==> config.mk <==
export PLATFORM = asap7
export DESIGN_NAME = cmp_rr_sched_flat
export DESIGN_NICKNAME = d
export VERILOG_FILES = /design/src/rtl/cmp_pkg.sv /design/src/rtl/cmp_rr_sched_if.sv /design/src/rtl/cmp_core.sv /design/src/rtl/cmp_rr_sched.sv /design/src/flat_wrapper.sv
export SDC_FILE = /design/constraint.sdc
export NUM_CORES = 1
export LEC_CHECK = 0
export BUFFER_PORTS_ARGS = -buffer_cell BUFx2_ASAP7_75t_R
export CAP_MARGIN = 20
export CORE_ASPECT_RATIO = 1.25
export CORE_MARGIN = 2.5
export CORE_UTILIZATION = 50
export CORNER = WC
export CTS_BUF_LIST = BUFx8_ASAP7_75t_R
export DETAILED_ROUTE_END_ITERATION = 7
export PLACE_DENSITY_LB_ADDON = 0.25
export REMOVE_ABC_BUFFERS = 1
export SLEW_MARGIN = 20
export SYNTH_ARGS = -nofsm -noshare
export SYNTH_HDL_FRONTEND = slang
export SYNTH_HIERARCHICAL = 1
export SYNTH_MINIMUM_KEEP_SIZE = 0
export SYNTH_SLANG_ARGS = --single-unit
export TNS_END_PERCENT = 50
==> constraint.sdc <==
# times in ps, capacitances in fF
create_clock -name clk -period 392 [get_ports clk]
set_input_delay 78.4 -clock clk [delete_from_list [all_inputs] [get_ports clk]]
set_output_delay 78.4 -clock clk [all_outputs]
set_load 2 [all_outputs]
==> src/rtl/cmp_pkg.sv <==
// Shared types, defaults and the round-robin pick function for cmp_rr_sched.
package cmp_pkg;

   typedef enum logic [1:0] {
      IDLE = 2'd0,
      CMP  = 2'd1,
      RESP = 2'd2
   } state_e;

   localparam int DEF_W = 2;
   localparam int DEF_N = 4;
   localparam int MAX_N = 8;

   // First set bit of valid at or after ptr, wrapping modulo n; ids >= n are never visited.
   function automatic logic [2:0] rr_pick(input logic [7:0] valid, input logic [2:0] ptr,
                                          input int n);
      logic [2:0] pick;
      logic       found;
      int         idx;
      pick  = '0;
      found = 1'b0;
      for (int k = 0; k < MAX_N; k++) begin
         idx = (int'(ptr) + k) % n;
         if (k < n && !found && valid[idx[2:0]]) begin
            pick  = idx[2:0];
            found = 1'b1;
         end
      end
      return pick;
   endfunction

endpackage

==> src/rtl/cmp_rr_sched_if.sv <==
// Request/response bus between client blocks and the shared-comparator scheduler.
interface cmp_rr_sched_if
   import cmp_pkg::*;
#(
   parameter int W = DEF_W,
   parameter int N = DEF_N
);
   localparam int IDW = $clog2(N);

   logic [N-1:0]   req_valid;
   logic [N-1:0]   req_ready;
   logic [N*W-1:0] req_a;
   logic [N*W-1:0] req_b;
   logic           rsp_valid;
   logic           rsp_ready;
   logic [IDW-1:0] rsp_id;
   logic           rsp_eq;
   logic           rsp_gt;
   logic           rsp_lt;

   modport master (
      output req_valid, req_a, req_b, rsp_ready,
      input  req_ready, rsp_valid, rsp_id, rsp_eq, rsp_gt, rsp_lt
   );

   modport slave (
      input  req_valid, req_a, req_b, rsp_ready,
      output req_ready, rsp_valid, rsp_id, rsp_eq, rsp_gt, rsp_lt
   );

endinterface

==> src/rtl/cmp_core.sv <==
// Unsigned magnitude comparator shared by all requesters.
module cmp_core #(
   parameter int W = 2
) (
   input  logic [W-1:0] a,
   input  logic [W-1:0] b,
   output logic         eq,
   output logic         gt,
   output logic         lt
);

   assign eq = (a == b);
   assign gt = (a > b);
   assign lt = (a < b);

endmodule

==> src/rtl/cmp_rr_sched.sv <==
// Round-robin scheduler sharing one cmp_core among N requesters.
module cmp_rr_sched
   import cmp_pkg::*;
#(
   parameter int W = DEF_W,
   parameter int N = DEF_N
) (
   input logic           clk,
   input logic           rst,
   cmp_rr_sched_if.slave bus
);
   localparam int IDW = $clog2(N);

   state_e         state_q;
   logic [IDW-1:0] ptr_q;
   logic [IDW-1:0] id_q;
   logic [W-1:0]   a_q;
   logic [W-1:0]   b_q;
   logic           rsp_valid_q;
   logic [IDW-1:0] rsp_id_q;
   logic           eq_q, gt_q, lt_q;

   logic [IDW-1:0] grant;
   logic           accept;
   logic [N-1:0]   ready;
   logic           eq_c, gt_c, lt_c;

   assign grant  = IDW'(rr_pick(8'(bus.req_valid), 3'(ptr_q), N));
   // Ready is only offered to a valid requester, so any offer is also a handshake.
   assign accept = (state_q == IDLE) && (|bus.req_valid);

   always_comb begin
      ready = '0;
      if (accept) ready[grant] = 1'b1;
   end

   cmp_core #(.W(W)) u_core (
      .a  (a_q),
      .b  (b_q),
      .eq (eq_c),
      .gt (gt_c),
      .lt (lt_c)
   );

   always_ff @(posedge clk) begin
      if (rst) begin
         state_q     <= IDLE;
         ptr_q       <= '0;
         id_q        <= '0;
         a_q         <= '0;
         b_q         <= '0;
         rsp_valid_q <= 1'b0;
         rsp_id_q    <= '0;
         eq_q        <= 1'b0;
         gt_q        <= 1'b0;
         lt_q        <= 1'b0;
      end else begin
         case (state_q)
            IDLE: if (accept) begin
               a_q     <= bus.req_a[grant*W +: W];
               b_q     <= bus.req_b[grant*W +: W];
               id_q    <= grant;
               state_q <= CMP;
            end
            CMP: begin
               eq_q        <= eq_c;
               gt_q        <= gt_c;
               lt_q        <= lt_c;
               rsp_id_q    <= id_q;
               rsp_valid_q <= 1'b1;
               state_q     <= RESP;
            end
            RESP: if (bus.rsp_ready) begin
               rsp_valid_q <= 1'b0;
               eq_q        <= 1'b0;
               gt_q        <= 1'b0;
               lt_q        <= 1'b0;
               ptr_q       <= (id_q == IDW'(N - 1)) ? '0 : id_q + 1'b1;
               state_q     <= IDLE;
            end
            default: state_q <= IDLE;
         endcase
      end
   end

   assign bus.req_ready = ready;
   assign bus.rsp_valid = rsp_valid_q;
   assign bus.rsp_id    = rsp_id_q;
   assign bus.rsp_eq    = eq_q;
   assign bus.rsp_gt    = gt_q;
   assign bus.rsp_lt    = lt_q;

endmodule
==> src/flat_wrapper.sv <==
// flat-port wrapper written by rule: the top's interface ports become plain ports
module cmp_rr_sched_flat import cmp_pkg::*;
#(
   parameter int W = DEF_W,
   parameter int N = DEF_N
)
  (clk, rst, bus_req_valid, bus_req_a, bus_req_b, bus_rsp_ready, bus_req_ready, bus_rsp_valid, bus_rsp_id, bus_rsp_eq, bus_rsp_gt, bus_rsp_lt);
  cmp_rr_sched_if #(.W(W), .N(N)) bus_i ();
  input logic clk;
  input logic rst;
  input wire logic [$bits(bus_i.req_valid)-1:0] bus_req_valid;
  input wire logic [$bits(bus_i.req_a)-1:0] bus_req_a;
  input wire logic [$bits(bus_i.req_b)-1:0] bus_req_b;
  input wire logic [$bits(bus_i.rsp_ready)-1:0] bus_rsp_ready;
  output wire logic [$bits(bus_i.req_ready)-1:0] bus_req_ready;
  output wire logic [$bits(bus_i.rsp_valid)-1:0] bus_rsp_valid;
  output wire logic [$bits(bus_i.rsp_id)-1:0] bus_rsp_id;
  output wire logic [$bits(bus_i.rsp_eq)-1:0] bus_rsp_eq;
  output wire logic [$bits(bus_i.rsp_gt)-1:0] bus_rsp_gt;
  output wire logic [$bits(bus_i.rsp_lt)-1:0] bus_rsp_lt;
  assign bus_i.req_valid = bus_req_valid;
  assign bus_i.req_a = bus_req_a;
  assign bus_i.req_b = bus_req_b;
  assign bus_i.rsp_ready = bus_rsp_ready;
  assign bus_req_ready = bus_i.req_ready;
  assign bus_rsp_valid = bus_i.rsp_valid;
  assign bus_rsp_id = bus_i.rsp_id;
  assign bus_rsp_eq = bus_i.rsp_eq;
  assign bus_rsp_gt = bus_i.rsp_gt;
  assign bus_rsp_lt = bus_i.rsp_lt;
  cmp_rr_sched #(.W(W), .N(N)) u_core (.clk(clk), .rst(rst), .bus(bus_i));
endmodule
==> results of run 1 <==
-- worst max-delay path, stage by stage, from the launching register on --
cell,delay [ps]
DFFHQNx1,96
BUFx6f,42
OR4x1,75
NAND3x1,35
AND3x1,44
BUFx3,30
-- metrics by stage --
stage / setup TNS [ps] / cell area, um2
finish: -277.5 / 22.95
floorplan: 0 / 16.08
global placement: -31.65 / 21.68
CTS: -273.8 / 22.56
detailed placement: -41.95 / 21.68
global route: -331.1 / 22.95
-- repair_timing --
action                                 in CTS  in global routing
endpoints found under the hold margin       0                  0
setup endpoints to repair                   5                  6
setup buffers                               2                  3
gates resized for setup                     2                  9
pin swaps                                   1                  4
-- cells in the mapped netlist, drive strengths merged --
| library cell | n | area (um2) |
|---|---|---|
| AO21 | 13 | 1.137 |
| AO221 | 1 | 0.1604 |
| OA31 | 2 | 0.4374 |
| XOR2 | 2 | 0.3353 |
| OR3 | 2 | 0.1750 |
| INV | 22 | 0.9769 |
| OAI21 | 1 | 0.1166 |
| AND4 | 2 | 0.2041 |
| OR4 | 2 | 0.2041 |
| OR2 | 2 | 0.1750 |
| NOR3 | 1 | 0.1604 |
| AND3 | 7 | 0.6124 |
| OA211 | 17 | 1.983 |
| NAND2 | 9 | 0.7873 |
| NAND3 | 2 | 0.4520 |
| BUF | 15 | 1.268 |
| AOI221 | 3 | 0.6124 |
| AOI21 | 2 | 0.2333 |
| AND2 | 7 | 0.7290 |
| DFFHQN | 16 | 4.666 |
| OA21 | 5 | 0.5103 |
| AO31 | 1 | 0.2333 |
| AO22 | 1 | 0.1312 |
| NOR2 | 5 | 0.4374 |
| MAJ | 2 | 0.2624 |
| AO222 | 2 | 0.3499 |
-- state kept, by name, indices dropped and copies added (netlist names) --
signal and cells:
u_core/a_q 2, u_core/b_q 2, u_core/bus.rsp_id 2, u_core/id_q 2
u_core/ptr_q 2, u_core/state_q 2, u_core/bus.rsp_eq 1, u_core/bus.rsp_gt 1
u_core/bus.rsp_lt 1, u_core/bus.rsp_valid 1
-- cell type report --
class	count	area share (%)
flip-flops and latches	16	20.33
repair buffers	61	20.97
well taps	46	5.845
inverters	22	4.257
multi-input cells	91	45.55
clock buffers	4	3.050
-- where the power goes --
part	internal [mW]	total (mW)	switching [mW]
combinational	0.0284	0.0520	0.0234
sequential	0.0448	0.0477	0.00290
clock	0.0270	0.0395	0.0125
total	0.100	0.139	0.0388
-- cell families after synthesis --
family | share of synthesized area [%]
adders and majority gates | 1.513
DFF | 26.89
and+or+nand+nor | 22.69
xor gates and xnor gates | 1.933
buffers and inverters | 12.94
AOI/OAI and AO/OA | 34.03
-- metal layers --
layer	up-vias	share of wire (%)
M1	596	-
M2	761	31
M3	59	53
M4	23	9.0
M5	0	6.9
M6	0	0
M7	-	0
-- worst max path at each step --
stage / to / cells after the start / slack [ps]
finish: bus_req_ready[1] / 5 / -71
global route: bus_req_ready[1] / 5 / -79
CTS: bus_req_ready[0] / 6 / -72
floorplan: bus_req_ready[1] / 4 / 0.8
detailed placement: bus_req_ready[0] / 6 / -16
global placement: bus_req_ready[0] / 6 / -12
==> impl_metrics.yaml, run 1 <==
hold_path:
  hold_depth: 2
  hp-start: "rst"
  whs_endpoint: "u_core/id_q[1]$_SDFFE_PP0P_"
  holdCritPathClass: "in2reg"
logic_synthesis:
  netlist_area_um2: 17.35
  synth_seq_cells: 16
  syn_area_per_cell_um2: 0.1205
  ys_seq_area_share_pct: 26.89
  synthDistinctLibCells: 32
  yosysWarnings: 34
  syn_inst: 144
place:
  hpwl_um: 365.1
  portBuffers: 32
  place.gp.congestion: 0.5473
  dp_slack_ps: -16.36
  dp_cells: 231
cts:
  cts_tree: "done"
  clk_pin_slew_worst_paths_ps: 20
  clock_latency_ps: 62
  h-tree-depth: 1
  root_buffer: "BUFx8"
  clock_sinks: 16
  ctsHoldBuffers: 0
  clock_path_buffers: 2
  cts-buffers-inserted: 3
sta:
  holdWs_ps: 47.58
  fin_ws_ps: -71.21
  layout_worst_path_cycle_share_pct: 118.2
  max_freq_mhz: 2159
  timing.slew.headroom_pct: 61.83
  max_slew.worst_pin.slew_ps: 122.1
  setup_viol: 6
  maxSlewViolCount: 0
  finalHoldViolations: 0
  fin_skew_ps: 2.442
  grt_setup_unrepaired: "true"
  layout_min_cycle_time_ps: 463.2
setup_path:
  cp.required_ps: 314
  rr_worst_depth: 7
  worstReg2RegStart: "u_core/ptr_q[0]$_SDFFE_PP0P_"
  worstPathArrival_ps: 385
  end_kind: "output pin"
  path_class: "reg2out"
  critical_path.max_fanout: 5
  r2r_slack_ps: -10
  r2r_end: "u_core/b_q[0]$_SDFFE_PP0P_"
  cp-start-kind: "flip-flop"
  crit_start: "u_core/ptr_q[1]$_SDFFE_PP0P_"
grt:
  grtUsagem3_pct: 10.13
  first_global_vias: 1498
  grt_start_max_net_pins: 13
  grt_overflow: 0
  gr-usage-m4_pct: 2.074
  busiest_layer: "M3"
  grt_pass1_wl_um: 678
  grtUsagem2_pct: 6.230
  grtUsageTotal_pct: 4.296
final_layout:
  layout_commonest_cell: "BUFx2"
  fin_util_pct: 71.29
  fin_nets: 218
  ff_latch_area_um2: 4.666
  final_cell_mix: "BUFx2 (48), INVx1 (21), OA211x2 (17)"
  antennaDiodeCount: 0
  multiInputGateArea_um2: 10.45
  fill_cells: 192
  finalNonFillerCells: 240
  syn_to_final_growth_pct: 32.27
  drive_gt1_share_pct: 55.67
detailed_routing:
  wire_per_inst_um: 1.800
  drt_pre_antenna_iters: 4
  first_iter_violations: 34
  wl_m4_um: 39
  wl_m2_um: 132
  vias: 1439
  routed_via_density: 5.996
  remaining_drc_errors: 0
  m3_length_um: 229
  drt-total-wl_um: 432
  ant_nets: 0
power:
  peakVddDrop_mv: 4.036
  powerDensity_mw_per_mm2: 6069
  power_mw: 0.1393
  leakagePower_nw: 281.1
status:
  violations: "setup timing"
  run_status: "complete, but fails checks"
floorplanning:
  die_w_um: 10.27
  start_util_pct: 53.89
  core_um2: 32.19
  fp.dieH_um: 11.59
  rows: 23
  pin_count: 33
  dieArea_um2: 119.0
job:
  maxCapViolations: 0
No activity file was read; power rests on OpenSTA's default activity.
==> inputs of run 2 (changes only) <==
--- a/config.mk
+++ b/config.mk
@@ -5,11 +5,12 @@
 export SDC_FILE = /design/constraint.sdc
 export NUM_CORES = 1
 export LEC_CHECK = 0
+export ABC_AREA = 1
 export BUFFER_PORTS_ARGS = -buffer_cell BUFx2_ASAP7_75t_R
 export CAP_MARGIN = 20
 export CORE_ASPECT_RATIO = 1.25
 export CORE_MARGIN = 2.5
-export CORE_UTILIZATION = 50
+export CORE_UTILIZATION = 52
 export CORNER = WC
 export CTS_BUF_LIST = BUFx8_ASAP7_75t_R
 export DETAILED_ROUTE_END_ITERATION = 7
==> impl_metrics.yaml, run 2 <==
detailed_routing:
  vias: 1697
  drt-total-wl_um: 455
  remaining_drc_errors: 0
  routed_via_density: 5.422
  wire_per_inst_um: 1.454
  drt_pre_antenna_iters: 2
  first_iter_violations: 11
  ant_nets: 0
logic_synthesis:
  netlist_area_um2: 21.20
  yosysWarnings: 34
  synth-main-ff-cell: "DFFHQNx1"
  yosys-top-cells-area: "DFFHQNx1 (22%), NAND2x1 (18%), NOR2x1 (7.4%)"
  synthDistinctLibCells: 28
  synthArstFlopShare_pct: 0
  syn_inst: 191
  synth_seq_cells: 16
  syn_area_per_cell_um2: 0.1110
  synth_top_area_share_pct: 22.01
  ys_seq_area_share_pct: 22.01
  synth_top_area_cell: "DFFHQNx1"
  yosysMostFrequentCell: "NAND2x1"
  synthTopCellsByCount: "NAND2x1 (44), INVx1 (24), NOR2x1 (18)"
final_layout:
  fin_util_pct: 76.04
  antennaDiodeCount: 0
  fin_nets: 288
  finalNonFillerCells: 313
  syn_to_final_growth_pct: 37.28
  final_cell_mix: "BUFx2 (59), NAND2x1 (39), INVx1 (24)"
  layout_commonest_cell: "BUFx2"
  drive_gt1_share_pct: 45.63
sta:
  layout_min_cycle_time_ps: 559.5
  grt_setup_unrepaired: "true"
  layout_worst_path_cycle_share_pct: 142.7
  holdWs_ps: 46.96
  max_slew.worst_pin.slew_ps: 86.14
  setup_viol: 10
  fin_ws_ps: -167.5
  max_freq_mhz: 1787
  fin_skew_ps: 1.769
  finalHoldViolations: 0
  timing.slew.headroom_pct: 73.08
  maxSlewViolCount: 0
floorplanning:
  die_w_um: 10.71
  pin_count: 33
  core_um2: 38.27
  rows: 25
  fp.dieH_um: 12.14
  dieArea_um2: 130.0
  start_util_pct: 55.39
hold_path:
  holdCritPathClass: "in2reg"
  hold_depth: 2
setup_path:
  cp.required_ps: 314
  rr_worst_depth: 14
  worstPathArrival_ps: 481
  path_class: "reg2out"
  path_cells: "BUFx6f -> XOR2x2 -> INVx3 -> NOR2x1 -> OAI21x1 -> NOR3x1 -> NOR2x2 -> NOR2x2 -> AND2x2 -> BUFx6f"
  cp-start-kind: "flip-flop"
  critical_path.max_fanout: 6
  worst-path-buf-inv: 3
  cp.depth: 10
  cpLargestDelayFamily: "simple AND/OR/NAND/NOR gates"
  end_kind: "output pin"
  cpPeakStageDelay_ps: 79
  cp_slowest_cell: "DFFHQNx1"
cts:
  ctsHoldBuffers: 0
  clk_pin_slew_worst_paths_ps: 20
  clock_path_buffers: 2
  clock_latency_ps: 61
  h-tree-depth: 1
  root_buffer: "BUFx8"
  clock_sinks: 16
  cts_tree: "done"
  cts-buffers-inserted: 3
place:
  dp_slack_ps: -105.8
  hpwl_um: 388.5
  portBuffers: 32
  place.gp.congestion: 0.5124
  dp_cells: 307
grt:
  first_global_vias: 1704
  grt_overflow: 0
  grt_pass1_wl_um: 754
  grtUsageTotal_pct: 4.418
  grt_start_max_net_pins: 9
job:
  maxCapViolations: 0
power:
  leakagePower_nw: 362.9
  powerDensity_mw_per_mm2: 5838
  peakVddDrop_mv: 4.086
  power_mw: 0.1699
status:
  run_status: "complete, but fails checks"
  violations: "setup timing"
[run 2: layout make-up]
class	instances	area [um2]
tap	50	1.458
multi-input combinational	138	14.71
timing repair buffer	74	6.138
clock buffer	3	0.5249
sequential	16	4.666
fill	210	9.171
inverter	32	1.604
[run 2: kinds of logic (layout without fill, tap and decap cells)]
family	Yosys count	after routing	synth area share, %
buf+inv	37	109	9.972
simple gates	96	96	45.25
xor+xnor	3	3	2.338
flops	16	16	22.01
compound gates	39	39	20.43
[run 2: per-stage QoR]
step	instance area, um2	TNS, ps
floorplan	20.65	-1749
global placement	27.59	-839.6
detailed placement	27.59	-862.6
CTS	28.94	-1082
global route	29.10	-1327
finish	29.10	-1106
[run 2: layer usage]
layer	routed length (um)	up-vias	GRT usage, %
M5	19	0	1.658
M7	0	-	0
M1	-	741	-
M4	47	16	2.353
M6	0	0	0
M3	227	71	9.047
M2	161	869	8.351
[run 2: repair_timing]
| action | 4_1_cts | 5_1_grt |
|---|---|---|
| pin swaps | 12 | 5 |
| setup buffers | 2 | 3 |
| endpoints found under the setup margin | 10 | 10 |
| resized for setup | 19 | 6 |
[run 2: worst register-to-register path, stage delays in order, from the launching register on]
cell      delay, ps
DFFHQNx1         79
BUFx6f           41
XOR2x2           57
INVx3            24
NOR2x1           20
OAI21x1          35
NOR3x1           41
NOR2x2           41
INVx2            22
BUFx3            31
BUFx6f           24
BUFx6f           23
AOI21x1          19
NOR2x1           22
AOI21x1          19
[run 2: path summary, 6_finish.rpt]
kind                                                        start  slack, ps                           endpoint
worst max-delay path                 u_core/ptr_q[0]$_SDFFE_PP0P_       -167                   bus_req_ready[2]
worst max register to register       u_core/ptr_q[0]$_SDFFE_PP0P_       -124         u_core/b_q[0]$_SDFFE_PP0P_
worst min-delay path                                          rst         47         u_core/b_q[1]$_SDFFE_PP0P_
worst min register to register  u_core/bus.rsp_id[1]$_SDFFE_PP0P_         78  u_core/bus.rsp_id[1]$_SDFFE_PP0P_
[run 2: where the power goes]
part           leakage, nW  switching (mW)  internal, mW  total (mW)
logic                  309          0.0473        0.0414      0.0890
clock network         9.90          0.0118        0.0203      0.0322
registers             43.6         0.00220        0.0465      0.0488
==> inputs of run 3 (changes only) <==
--- a/config.mk
+++ b/config.mk
@@ -10,7 +10,7 @@
 export CAP_MARGIN = 20
 export CORE_ASPECT_RATIO = 1.25
 export CORE_MARGIN = 2.5
-export CORE_UTILIZATION = 52
+export CORE_UTILIZATION = 55
 export CORNER = WC
 export CTS_BUF_LIST = BUFx8_ASAP7_75t_R
 export DETAILED_ROUTE_END_ITERATION = 7
==> constraint.sdc (replaced) <==
# times in ps, capacitances in fF
create_clock -name clk -period 691 [get_ports clk]
set_input_delay 138.2 -clock clk [delete_from_list [all_inputs] [get_ports clk]]
set_output_delay 138.2 -clock clk [all_outputs]
set_load 2 [all_outputs]
==> impl_metrics.yaml, run 3 (synthesis results as in run 2) <==
power:
  powerDensity_mw_per_mm2: 3604
  peakVddDrop_mv: 2.820
  leakagePower_nw: 285.9
grt:
  first_global_vias: 1570
  grtUsageTotal_pct: 4.219
  grt_pass1_wl_um: 696
  grt_start_max_net_pins: 12
  grt_overflow: 0
setup_path:
  r2r_end: "u_core/a_q[0]$_SDFFE_PP0P_"
  worstReg2RegStart: "u_core/ptr_q[0]$_SDFFE_PP0P_"
  path_class: "reg2out"
  end_kind: "output pin"
  worstPathArrival_ps: 551
  rr_worst_depth: 13
  critical_path.max_fanout: 10
  cp.required_ps: 553
  r2r_slack_ps: 183
  cp-start-kind: "flip-flop"
status:
  run_status: "finished, final reports clean"
cts:
  clock_path_buffers: 2
  clk_pin_slew_worst_paths_ps: 20
  h-tree-depth: 1
  root_buffer: "BUFx8"
  cts-buffers-inserted: 3
  cts_tree: "done"
  clock_sinks: 16
  clock_latency_ps: 62
sta:
  maxSlewViolCount: 0
  layout_min_cycle_time_ps: 689.3
  timing.slew.headroom_pct: 64.70
  fin_ws_ps: 1.711
  setup_viol: 0
  max_freq_mhz: 1451
  grt_setup_unrepaired: "true"
  finalHoldViolations: 0
  fin_skew_ps: 1.948
  max_slew.worst_pin.slew_ps: 113.0
  layout_worst_path_cycle_share_pct: 99.75
final_layout:
  layout_commonest_cell: "NAND2x1"
  fill_cells: 210
  fin_nets: 252
  finalNonFillerCells: 276
  syn_to_final_growth_pct: 20.70
  drive_gt1_share_pct: 35.09
  final_cell_mix: "NAND2x1 (44), BUFx2 (37), INVx1 (24)"
  antennaDiodeCount: 0
floorplanning:
  rows: 24
  core_um2: 35.69
  pin_count: 33
  die_w_um: 10.55
  fp.dieH_um: 11.94
  dieArea_um2: 126.0
  start_util_pct: 59.39
hold_path:
  holdCritPathClass: "reg2reg"
  hp-start: "u_core/bus.rsp_id[1]$_SDFFE_PP0P_"
  whs_endpoint: "u_core/bus.rsp_id[1]$_SDFFE_PP0P_"
  hold_depth: 1
job:
  maxCapViolations: 0
place:
  hpwl_um: 371.7
  place.gp.congestion: 0.4977
  dp_cells: 269
  portBuffers: 32
  dp_slack_ps: 33.21
detailed_routing:
  drt-total-wl_um: 427
  ant_nets: 0
  remaining_drc_errors: 0
  vias: 1548
  drt_pre_antenna_iters: 3
  first_iter_violations: 22
  routed_via_density: 5.609
  wire_per_inst_um: 1.547
-- run 3: changes by cell type in the layout (fill, tap and decap cells not counted), moves of 5 or more --
cell | before | now
NAND2x2 | 9 | 4
BUFx6f | 6 | 1
NAND2x1 | 39 | 44
BUFx2 | 59 | 37
BUFx3 | 8 | 0
-- run 3: timing repair --
item,4_1_cts,5_1_grt
resized for setup,4,0
pin swaps,1,2
setup buffers,2,1
hold buffers,0,0
setup endpoints to repair,4,3
-- run 3: layout make-up --
type	count	area [um2]	share of cell area, %
multi-input cells	138	14.42	56.35
flip-flops and latches	16	4.666	18.23
repair buffers	38	2.843	11.11
inverters	32	1.560	6.097
well taps	48	1.400	5.470
clock buffers	4	0.6998	2.735
-- run 3: worst max path at each step --
stage,from,endpoint,slack (ps),cells after the start
after global placement,bus_req_valid[2],bus_req_ready[3],44,12
final,u_core/ptr_q[0]$_SDFFE_PP0P_,bus_req_ready[2],2,10
after floorplan,u_core/ptr_q[0]$_SDFFE_PP0P_,bus_req_ready[1],26,9
after global routing,u_core/ptr_q[0]$_SDFFE_PP0P_,bus_req_ready[2],-16,10
after CTS,u_core/ptr_q[0]$_SDFFE_PP0P_,bus_req_ready[1],0.2,11
after detailed placement,bus_req_valid[0],bus_req_ready[3],33,12
-- run 3: power breakdown --
part | switching (mW) | leakage, nW | internal, mW
Combinational | 0.0243 | 229 | 0.0173
Sequential | 0.00153 | 43.6 | 0.0264
Clock | 0.00715 | 13.2 | 0.0153
Total | 0.0330 | 286 | 0.0589
-- run 3: stage by stage --
stage | total power [mW] | util (%) | hold WS [ps] | setup TNS, ps | instance area, um2
finish | 0.09221 | 71.69 | 79.93 | 0 | 25.59
global route | 0.09546 | 71.69 | 82.12 | -19.82 | 25.59
CTS | 0.09222 | 71.49 | 80.24 | 0 | 25.52
detailed placement | 0.06942 | 68.91 | 79.88 | 0 | 24.60
global placement | 0.06870 | 68.91 | 77.95 | 0 | 24.60
floorplan | 0.06210 | - | 75.54 | 0 | 20.65
-- run 3: layer usage --
metal | track usage (%) | share of wire [%] | wire length, um
M7 | 0 | 0 | 0
M6 | 0 | 0 | 0
M5 | 2.160 | 6.8 | 29
M4 | 2.645 | 12 | 53
M3 | 8.244 | 45 | 194
M2 | 7.599 | 35 | 149
-- run 3: critical path, stage by stage (launching register included) --
cell      delay (ps)
DFFHQNx1         106
INVx4             43
NAND2x1           30
AOI21x1           41
NOR2x2            42
OAI21x1           32
NOR3x1            45
NOR2x2            41
NOR2x2            33
AND2x2            40
BUFx2             33
